## config.mk

```make
export PLATFORM = ihp-sg13g2
export DESIGN_NAME = muldiv_seq
export DESIGN_NICKNAME = d
export VERILOG_FILES = /design/src/rtl/muldiv_seq.sv
export SDC_FILE = /design/constraint.sdc
export NUM_CORES = 1
export LEC_CHECK = 0
export BUFFER_PORTS_ARGS = -buffer_cell sg13g2_buf_2
export CAP_MARGIN = 20
export CORE_AREA = 25 25 259 285
export DETAILED_ROUTE_END_ITERATION = 16
export DIE_AREA = 0 0 284 310
export PLACE_DENSITY = 0.73
export SYNTH_ARGS = -nofsm -noshare
export SYNTH_HDL_FRONTEND = slang
export SYNTH_SLANG_ARGS = --single-unit
```

## constraint.sdc

```tcl
create_clock -name clock -period 4.3 [get_ports clock]
set_input_delay 0.86 -clock clock [delete_from_list [all_inputs] [get_ports clock]]
set_output_delay 0.86 -clock clock [all_outputs]
set_load 0.02 [all_outputs]
```

## src/rtl/muldiv_seq.sv

```systemverilog
// Iterative signed multiply/divide sequencer: radix-2 Booth MUL and restoring DIV
// over WIDTH iterations, with HI/LO result registers and busy/done handshake.
module muldiv_seq #(
   parameter int WIDTH = 32,
   parameter int CNT_W = 6
) (
   input  logic             clock,
   input  logic             clear_n,
   input  logic             start,
   input  logic             op,
   input  logic [WIDTH-1:0] a,
   input  logic [WIDTH-1:0] b,
   output logic             busy,
   output logic             done,
   output logic             div_zero,
   output logic [WIDTH-1:0] hi,
   output logic [WIDTH-1:0] lo
);

   localparam logic [2:0] S_IDLE = 3'd0;
   localparam logic [2:0] S_MUL  = 3'd1;
   localparam logic [2:0] S_DIV  = 3'd2;
   localparam logic [2:0] S_FIX  = 3'd3;
   localparam logic [2:0] S_FIN  = 3'd4;

   logic [2:0]       state;
   logic [CNT_W-1:0] cnt;
   logic [WIDTH:0]   acc;     // Booth accumulator / division remainder
   logic [WIDTH-1:0] mq;      // multiplier / quotient
   logic             q1;
   logic [WIDTH-1:0] mcand;   // multiplicand / divisor magnitude
   logic             neg_q;
   logic             neg_r;
   logic             zflag;

   logic [WIDTH-1:0] a_mag;
   logic [WIDTH-1:0] b_mag;
   logic [WIDTH:0]   booth_sum;
   logic [WIDTH:0]   mul_acc;
   logic [WIDTH-1:0] mul_mq;
   logic [WIDTH:0]   rem_s;
   logic [WIDTH:0]   trial;
   logic [WIDTH:0]   div_acc;
   logic [WIDTH-1:0] div_mq;
   logic             last;

   always_comb begin
      a_mag = a[WIDTH-1] ? -a : a;
      b_mag = b[WIDTH-1] ? -b : b;
      last  = (cnt == CNT_W'(WIDTH - 1));

      case ({mq[0], q1})
         2'b01:   booth_sum = acc + {mcand[WIDTH-1], mcand};
         2'b10:   booth_sum = acc - {mcand[WIDTH-1], mcand};
         default: booth_sum = acc;
      endcase
      mul_acc = {booth_sum[WIDTH], booth_sum[WIDTH:1]};
      mul_mq  = {booth_sum[0], mq[WIDTH-1:1]};

      rem_s = {acc[WIDTH-1:0], mq[WIDTH-1]};
      trial = rem_s - {1'b0, mcand};
      if (trial[WIDTH]) begin
         div_acc = rem_s;
         div_mq  = {mq[WIDTH-2:0], 1'b0};
      end else begin
         div_acc = trial;
         div_mq  = {mq[WIDTH-2:0], 1'b1};
      end
   end

   always_ff @(posedge clock) begin
      if (!clear_n) begin
         state    <= S_IDLE;
         busy     <= 1'b0;
         done     <= 1'b0;
         div_zero <= 1'b0;
         hi       <= '0;
         lo       <= '0;
         cnt      <= '0;
         acc      <= '0;
         mq       <= '0;
         q1       <= 1'b0;
         mcand    <= '0;
         neg_q    <= 1'b0;
         neg_r    <= 1'b0;
         zflag    <= 1'b0;
      end else begin
         done <= 1'b0;
         case (state)
            S_IDLE: begin
               if (start) begin
                  cnt      <= '0;
                  busy     <= 1'b1;
                  div_zero <= 1'b0;
                  q1       <= 1'b0;
                  zflag    <= 1'b0;
                  if (!op) begin
                     acc   <= '0;
                     mq    <= b;
                     mcand <= a;
                     state <= S_MUL;
                  end else if (b == '0) begin
                     // Divide-by-zero passes through FIX untouched so results land two edges after accept.
                     acc   <= {a[WIDTH-1], a};
                     mq    <= '1;
                     mcand <= b;
                     zflag <= 1'b1;
                     state <= S_FIX;
                  end else begin
                     acc   <= '0;
                     mq    <= a_mag;
                     mcand <= b_mag;
                     neg_q <= a[WIDTH-1] ^ b[WIDTH-1];
                     neg_r <= a[WIDTH-1];
                     state <= S_DIV;
                  end
               end
            end
            S_MUL: begin
               acc <= mul_acc;
               mq  <= mul_mq;
               q1  <= mq[0];
               cnt <= cnt + 1'b1;
               if (last) state <= S_FIN;
            end
            S_DIV: begin
               acc <= div_acc;
               mq  <= div_mq;
               cnt <= cnt + 1'b1;
               if (last) state <= S_FIX;
            end
            S_FIX: begin
               if (!zflag) begin
                  if (neg_q) mq  <= -mq;
                  if (neg_r) acc <= -acc;
               end
               state <= S_FIN;
            end
            S_FIN: begin
               hi       <= acc[WIDTH-1:0];
               lo       <= mq;
               busy     <= 1'b0;
               done     <= 1'b1;
               div_zero <= zflag;
               state    <= S_IDLE;
            end
            default: state <= S_IDLE;
         endcase
      end
   end

endmodule

```

==> summary by stage, run 1 <==
STA
For this run, the top clock speed supported by timing is around 0.25 GHz. At the pin with the least slew margin, the transition time is roughly 0.44 ns. The final-report hold violation count is 0.

The number of max-fanout violations in the final report is 1. Setup repair after global routing left no endpoint under its margin. The final max-slew violation count is 0. The final setup violation count is 0.

The setup TNS after final layout is 0 ns. Headroom to the max-slew limit came out at about 82%. The time the final worst path needs with I/O delays and setup is approximately 3.9 ns. The portion of the clock cycle consumed by the worst path in the final layout is approximately 90%. Between clock sinks in the finished design, the worst skew comes to approximately 0.017 ns.

Power and ir drop
The static leakage power is 1670 nW. Across the VDD grid, the largest voltage drop is between 7000 and 8000 µV. The clock group share of total power is about 17%.

The sequential share of power is between 20% and 30%. The internal power summed over all cells is approximately 5.8 mW. The share of total power in combinational logic is around 53%. The net switching component of the power is ~4.3 mW. Dividing total power by cell area gives a power density of ~280 nW/µm². The switching part of the total is 42.5%.

Outcome
The checks that failed: max-fanout violations. The flow ran to the end, but the final reports show violations.

Finish
The antenna diode count is 0. The library cells used most frequently in the layout, excluding fill and tap cells, are nor2_1 (318), o21ai_1 (293), a21oi_1 (269). The final cell utilization of the core is between 50% and 60%.

The area growth from synthesis to layout is 8.66%. The fill cell instance count of the final layout is 3,428. The library cell used most frequently in the layout, excluding fill and tap cells, is nor2_1.

The number of nets in the final layout is ~3,000. Cells with a size suffix above 1 make up 7.06% of the layout.

Setup path
The worst path required time is roughly 4.5 ns. The data arrival time at the worst-slack endpoint is 4.16 ns. The flop-to-flop setup slack is approximately 0.37 ns.

The maximum net fanout on the critical path is 8. The launch point of the worst path is mq[0]. The startpoint of the lowest-slack register-to-register path is mq[0]. The worst setup path is launched from a flop. The critical register-to-register path endpoint is acc[29]. The type of the worst setup path is reg -> reg. Measured in cells, the most critical reg-to-reg path has a length of 18. The endpoint type of the worst setup path is a flop.

Route
The detailed-routing iteration count for the pre-antenna-repair pass is 5. The detail route stage leaves a number of antenna-violating nets equal to 0. The initial DRC count is ~2,100. The total length of routed wires is between 80 and 90 mm. Using the TritonRoute via totals, the vias-per-cell ratio works out to approximately 6.7.

Dividing the detail-routed wire length by the instance count gives slightly below 30 µm. The vias after detailed routing is around 20,000. The DRC violations left is 0.

Clock tree
The number of setup buffers added after CTS is 0. The TritonCTS clock tree is done. The clock latency on the worst-skew pair is a little under 0.4 ns. The total CTS buffers is 49. The count of hold buffers inserted by post-cts repair is 0. The number of clock sinks is 177. The number of buffers on the longest clock path is 3. In this run the number of H-tree levels came out at 5.

The cell at the root of the clock tree is buf_8. The clock slew at the register clock pins of the worst setup and hold paths is ~0.03 ns. Gates resized during post-CTS repair numbered 0.

Floorplan
The die is a little over 300 µm tall. Once the floorplan was initialized, standard cells occupied 54.6% of the core. Tap insertion was completed with 0 tapcells. The floorplan has roughly 70 rows. In this run the horizontal extent of the chip is approximately 280 µm.

The standard cell core area is about 60,000 µm². During I/O placement, the number of pins put on the boundary was 135. The overall die area is approximately 88,000 µm².

Global routing
The number of antenna violations at the first check in global routing is 0. Global routing finished with a remaining overflow of 0. Global routing consumed, over all layers together, around 12% of the routing resources.

The first global-routing pass estimated around 130 mm of wire. The largest net degree at the start of global routing is 17. The number of global-route vias before repair is between 15,000 and 20,000.

Logic synthesis
The dominant synthesized flop cell is dfrbpq_1. Ranked by total cell area, the synthesized netlist is headed by dfrbpq_1 (26%), o21ai_1 (8.1%), a21oi_1 (7.5%). The share of synthesized area in the top cell type comes to between 20% and 30%. The number of unique standard cell types used by synthesis is 36.

Of all cell types, the one taking the most synthesized area is dfrbpq_1. The post-synthesis area per instance is ~12 µm². The cell area after synthesis is 32,700 µm². The register area share after synthesis is about a quarter. The gate count of the mapped netlist is ~2,700. The Yosys warning count is 1. The synthesized design contains roughly 180 register bits.

Min path
The class of the most critical hold timing path is reg -> reg. For hold timing, the worst endpoint is busy. In this run the most critical hold path is launched from busy.

The worst hold path was traced through 2 stages.

Place
The weighted congestion at the end of routability-driven global placement is roughly 0.52. The half-perimeter wire length after detailed placement is 69.9 mm. The number of buffers inserted by port buffering is between 100 and 150.

Flow run
The tool flagged a number of max-cap violations equal to 0.
-- metal layers --
| metal | global-route usage (%) | wire length (µm) | vias to the layer above |
|---|---|---|---|
| Metal2 | 31.1 | 41300 | 9090 |
| Metal3 | 19.3 | 37200 | 1127 |
| Metal5 | 0 | 148 | - |
| Metal1 | - | - | 9652 |
| Metal4 | 0.767 | 7790 | 27 |
-- logic make-up (layout without fill, tap and decap cells) --
kind of cell	Yosys count	count (layout)	synth area share, %
AND/OR/NAND/NOR	1079	1079	28.7
multiplexers	28	28	1.55
AO/OA/AOI/OAI	735	735	22.4
other	1	177	0.0222
XOR/XNOR	213	213	9.44
buffers and inverters	499	565	11.4
flip-flops	177	177	26.5
-- critical path, cell delays in order, from the launching register on --
cell and delay (ns):
dfrbpq_1 0.23, nor2b_1 0.32, buf_1 0.24, buf_1 0.22, nor4_1 0.08, nor4_1 0.20, a22oi_1 0.14, o21ai_1 0.12
o21ai_1 0.18, o21ai_1 0.38, a21oi_1 0.15, o21ai_1 0.29, a22oi_1 0.24, or4_1 0.28, nor2b_1 0.10, or4_1 0.22
and4_1 0.10, nor4_1 0.17, a221oi_1 0.10
-- registers in the layout, indices dropped and copies added (netlist names), 3 cells and up --
name / count
hi: 32
mq: 32
lo: 32
state: 3
cnt: 6
mcand: 32
acc: 33
-- power groups by stage --
stage | logic, mW | registers, mW | clock network [mW]
5_1_grt | 5.89 | 3.04 | 1.81
4_1_cts | 5.28 | 3.00 | 1.73
6_report | 5.40 | 3.01 | 1.72
3_5_place_dp | 5.25 | 3.02 | 0
3_3_place_gp | 5.14 | 3.01 | 0
2_1_floorplan | 4.44 | 2.76 | 0
-- worst max-delay path by stage --
stage	end	slack, ns	cells after the start
6_report	acc[29]	0.37	18
4_1_cts	acc[5]	0.43	19
5_1_grt	acc[29]	0.11	18
3_3_place_gp	acc[12]	0.43	18
3_5_place_dp	mq[11]	0.31	18
2_1_floorplan	mq[5]	0.79	23
-- through the flow --
stage                     power, mW  instances  hold slack [ns]  setup WS [ns]  area, µm²
after CTS                      10.0       2974            0.295          0.430      35600
after global placement         8.14       2910            0.278          0.428      34000
final                          10.1       2974            0.297          0.369      35600
after global routing           10.7       2974            0.311          0.112      35600
after detailed placement       8.27       2910            0.287          0.310      34000
after floorplan                7.19       2908            0.278          0.794      34000
-- layout make-up --
class	instances	area (µm²)	share of cell area, %
Multi-Input combinational cell	2055	20300	57.1
Sequential cell	177	8670	24.4
Timing Repair Buffer	399	3150	8.86
Clock buffer	49	1500	4.23
Tie cell	177	1280	3.61
Inverter	102	557	1.57
Clock inverter	15	81.6	0.229
-- synth_stat cells, drive strengths merged, types with 19 or more instances --
cell type / number
a21o: 41
a21oi: 270
a221oi: 74
a22oi: 57
and2: 46
and3: 19
buf: 397
dfrbpq: 177
inv: 102
mux2: 28
nand2: 234
nand2b: 67
nand3: 76
nand4: 26
nor2: 319
nor2b: 37
nor3: 115
nor4: 46
o21ai: 293
or2: 33
or3: 21
xnor2: 156
xor2: 57
No activity file was read; power rests on OpenSTA's default activity.
==> run 2, diff against run 1 <==
- ABC_AREA: unset -> 1
- CORE_AREA: 25 25 259 285 -> 25 25 241 266
- DIE_AREA: 0 0 284 310 -> 0 0 266 291
- PLACE_DENSITY: 0.73 -> 0.74
==> summary by stage, run 2 <==
Outcome
The run finished, with violations left. The checks that failed: max-fanout violations.

Finish
In the layout the commonest cells are a21oi_1 (345), nand2_1 (298), inv_1 (273). The number of nets in the final layout came to 2,814 (-7.1%). The register cell area after layout was 8680 µm² (about the same). Relative to the synthesized area, the layout overhead comes to 15.0%. The fill cell instance count of the final layout is 2,901 (-15%). The most flop-heavy register is acc.

Leaving out fill and tap cells, the most frequent cell in the layout is a21oi_1. The area occupied by multi-input gates came to 15,700 µm² (-23%). The fraction of final layout cells sized beyond drive strength 1 is 12.1% (+5.0 points). The final non-filler cell area is 32,100 µm² (-9.9%). The flip-flop count of the largest register after layout is 33 (unchanged). The number of standard cells in the layout, taps in and fillers out is 2,759 (-7.2%).

The antenna diode count was 0 (unchanged).

Clock tree
The number of clock sinks came to 177 (unchanged). The number of H-tree levels is 5 (unchanged). The count of hold buffers inserted by post-cts repair is 0 (unchanged). The clock slew at the register clock pins of the worst setup and hold paths was 0.03 ns (about the same). The tree is rooted in a buf_8. The number of buffers on the longest clock path is 3 (unchanged). The total CTS buffers is 49 (unchanged). TritonCTS built the clock tree.

The clock latency on the worst-skew pair came to 0.38 ns (about the same).

Global routing
The number of global-route vias before repair is 15,821 (-15%). The largest net degree at the start of global routing is 17 (unchanged). The aggregate global-route resource usage is 12.3% (-0.20 points). The residual overflow from global routing was 0 (unchanged).

The number of antenna violations at the first check in global routing came to 0 (unchanged). The first-pass GRT wire length is 110 mm (-16%).

Power and ir drop
The internal power summed over all cells was 5.94 mW (+2.1%). The net switching component of the power was 4.47 mW (+3.6%). The share of total power in combinational logic came to 52.4% (-0.9 points). The sequential share of power came to 31.2% (+1.5 points). The total power of the final layout is 10.4 mW (+2.7%). The highest ir drop seen on vdd is 14,300 µV (+83%).

The static leakage power is 1350 nW (-19%). The switching part of the total came to 42.9% (+0.37 points). The clock group share of total power was 16.3% (-0.7 points). The power density over the cells is 325 nW/µm² (+14%).

Floorplan
The overall die area is 77,400 µm² (-12%). The number of standard-cell rows in the floorplan is 63 (-7.4%). The die height is 291 µm (-6.1%). The number of placed I/O pins was 135 (unchanged). The count of inserted tapcells was 0 (unchanged).

The starting utilization of the core area is 54.3% (-0.28 points). The standard cell core area is 51,300 µm² (-14%). The die width is 266 µm (-6.3%).

Route
The vias after detailed routing came to 17,194 (-14%). The per-cell routed wire length is 27.0 µm (-7.0%). The number of nets with antenna violations after detailed routing is 0 (unchanged). The detailed-routing iteration count for the pre-antenna-repair pass is 5 (unchanged). The average via count per standard cell was 6.23 (-6.8%). The initial DRC count came to 1,579 (-26%). The total length of routed wires is 74.6 mm (-14%). The DRC violations left was 0 (unchanged).

Logic synthesis
The share of the synthesized area in the top cell type is 31.1% (+4.6 points). The synthesized design spends more area on one cell type than any other, namely dfrbpq_1. The Yosys warning count is 1 (unchanged).

The gate count of the mapped netlist was 2,341 (-14%). The most frequent cell after synthesis is a21oi_1. The flip-flop and latch count after synthesis is 177 (unchanged). The dominant synthesized flop cell is dfrbpq_1. The post-synthesis area per instance came to 11.9 µm² (-0.62%). Ranked by total cell area, the synthesized netlist is headed by dfrbpq_1 (31%), a21oi_1 (11%), o21ai_1 (8.7%). By count the netlist is led by a21oi_1 (348), nand2_1 (311), o21ai_1 (267). The number of unique standard cell types used by synthesis is 33 (-8.3%). The cell area after synthesis is 27,900 µm² (-15%). The register area share after synthesis is 31.1% (+4.6 points).

STA
The number of max-fanout violations in the final report was 1 (unchanged). The max-slew headroom at the worst pin is 76.8% (-5.5 points). Setup repair after global routing could not meet its margin everywhere. The final setup violation count is 0 (unchanged). The measured slew at the worst slew-check pin was 0.582 ns (+0.139 ns). The maximum clock frequency is 0.243 GHz (-4.6%).

The final-report hold violation count is 0 (unchanged). The time the final worst path needs with I/O delays and setup is 4.12 ns (+0.191 ns). The final clock skew is 0.00843 ns (-0.00841 ns). The portion of the clock cycle consumed by the worst path in the final layout was 95.8% (+4.4 points). The final max-slew violation count is 0 (unchanged).

Setup path
The data arrival time at the worst-slack endpoint is 4.38 ns (+0.22 ns). The maximum net fanout on the critical path is 4 (-4). The delay of the slowest critical-path stage is 0.20 ns (-0.18 ns). Tracing the worst setup path back leads to its startpoint at acc[0]. The kind of start point of the critical path is a flop. The endpoint type of the worst setup path is a flop. The startpoint of the lowest-slack register-to-register path is acc[0]. The critical path is of the reg -> reg type. The most frequent cell on the critical path is nor2_2.

The worst path required time came to 4.56 ns (+0.03 ns). The cell with the largest stage delay on the worst path is dfrbpq_2.

Flow run
The max-cap check violation count was 0 (unchanged).

Place
The number of buffers inserted by port buffering is 134 (unchanged). The instance count after placement with tap cells included came to 2,631 (-9.6%). The half-perimeter wire length after detailed placement is 60.7 mm (-13%).

The weighted congestion at the end of routability-driven global placement is 0.507 (-2.6%). The total placed instance area is 29,800 µm² (-12%).

Min path
The class of the most critical hold timing path is reg -> reg. The worst hold path startpoint is cnt[1].
run 2: cell count changes after synthesis, moves of 34 or more:
cell,delta
nor2_2,+45
nand2_1,+77
nor2_1,-133
a22oi_1,-35
nor3_1,-53
inv_1,+159
and2_1,-42
a21oi_1,+79
inv_2,+34
xor2_1,-43
buf_1,-189
run 2: power by group through the flow:
stage                     logic (mW)  registers (mW)  clock network, mW
after floorplan                 4.13            3.06                  0
after global routing            6.02            3.29               1.78
after detailed placement        5.09            3.25                  0
after CTS                       5.12            3.24               1.71
after global placement          4.95            3.24                  0
final                           5.46            3.25               1.70
run 2: area by class of cell:
type | count | share of cell area [%]
inverters | 300 | 5.40
clock buffers | 49 | 4.69
tie cells | 177 | 4.01
clock inverters | 15 | 0.255
repair buffers | 380 | 9.70
flip-flops and latches | 177 | 27.1
multi-input cells | 1661 | 48.9
run 2: timing repair:
item,4_1_cts,5_1_grt
gates resized for setup,0,43
setup buffers,0,64
endpoints found under the setup margin,0,62
run 2: critical path, delay by kind of cell (launching register included):
family	cells	cell delay [ns]
AOI/OAI and AO/OA	2	0.15
xor gates and xnor gates	1	0.12
buffers and inverters	28	1.23
and+or+nand+nor	32	2.28
DFF	1	0.20
run 2: metrics by stage:
step                setup TNS, ns  setup WS, ns  hold WS (ns)  utilization [%]
floorplan                       0         0.552         0.265                -
global placement          -0.0547       -0.0209         0.274             58.1
detailed placement          -2.35        -0.109         0.279             58.1
CTS                             0        0.0974         0.287             61.2
global route               -0.501        -0.167         0.297             62.5
finish                          0         0.179         0.283             62.5
run 2: per-layer routing:
metal / track usage (%) / share of wire [%] / vias to the layer above / wire [µm]
Metal3: 18.9 / 42 / 868 / 31700
Metal2: 30.6 / 49 / 7839 / 36800
Metal4: 0.835 / 8.1 / 8 / 6070
Metal1: - / - / 8479 / -
Metal5: 0 / 0.058 / - / 43
run 2: cell families (layout without fill, tap and decap cells):
kind of cell | Yosys count | after routing | synth area share (%)
flops | 177 | 177 | 31.1
buf+inv | 502 | 744 | 13.1
compound gates | 710 | 710 | 24.6
other cells | 1 | 177 | 0.0260
simple gates | 813 | 813 | 24.0
xor+xnor | 138 | 138 | 7.18
run 2: path summary, 6_finish.rpt:
check	end	slack, ns	cells after the start
setup / recovery	acc[32]	0.18	63
hold / removal	cnt[1]	0.28	2
setup reg to reg	acc[32]	0.18	63
hold reg to reg	cnt[1]	0.28	2
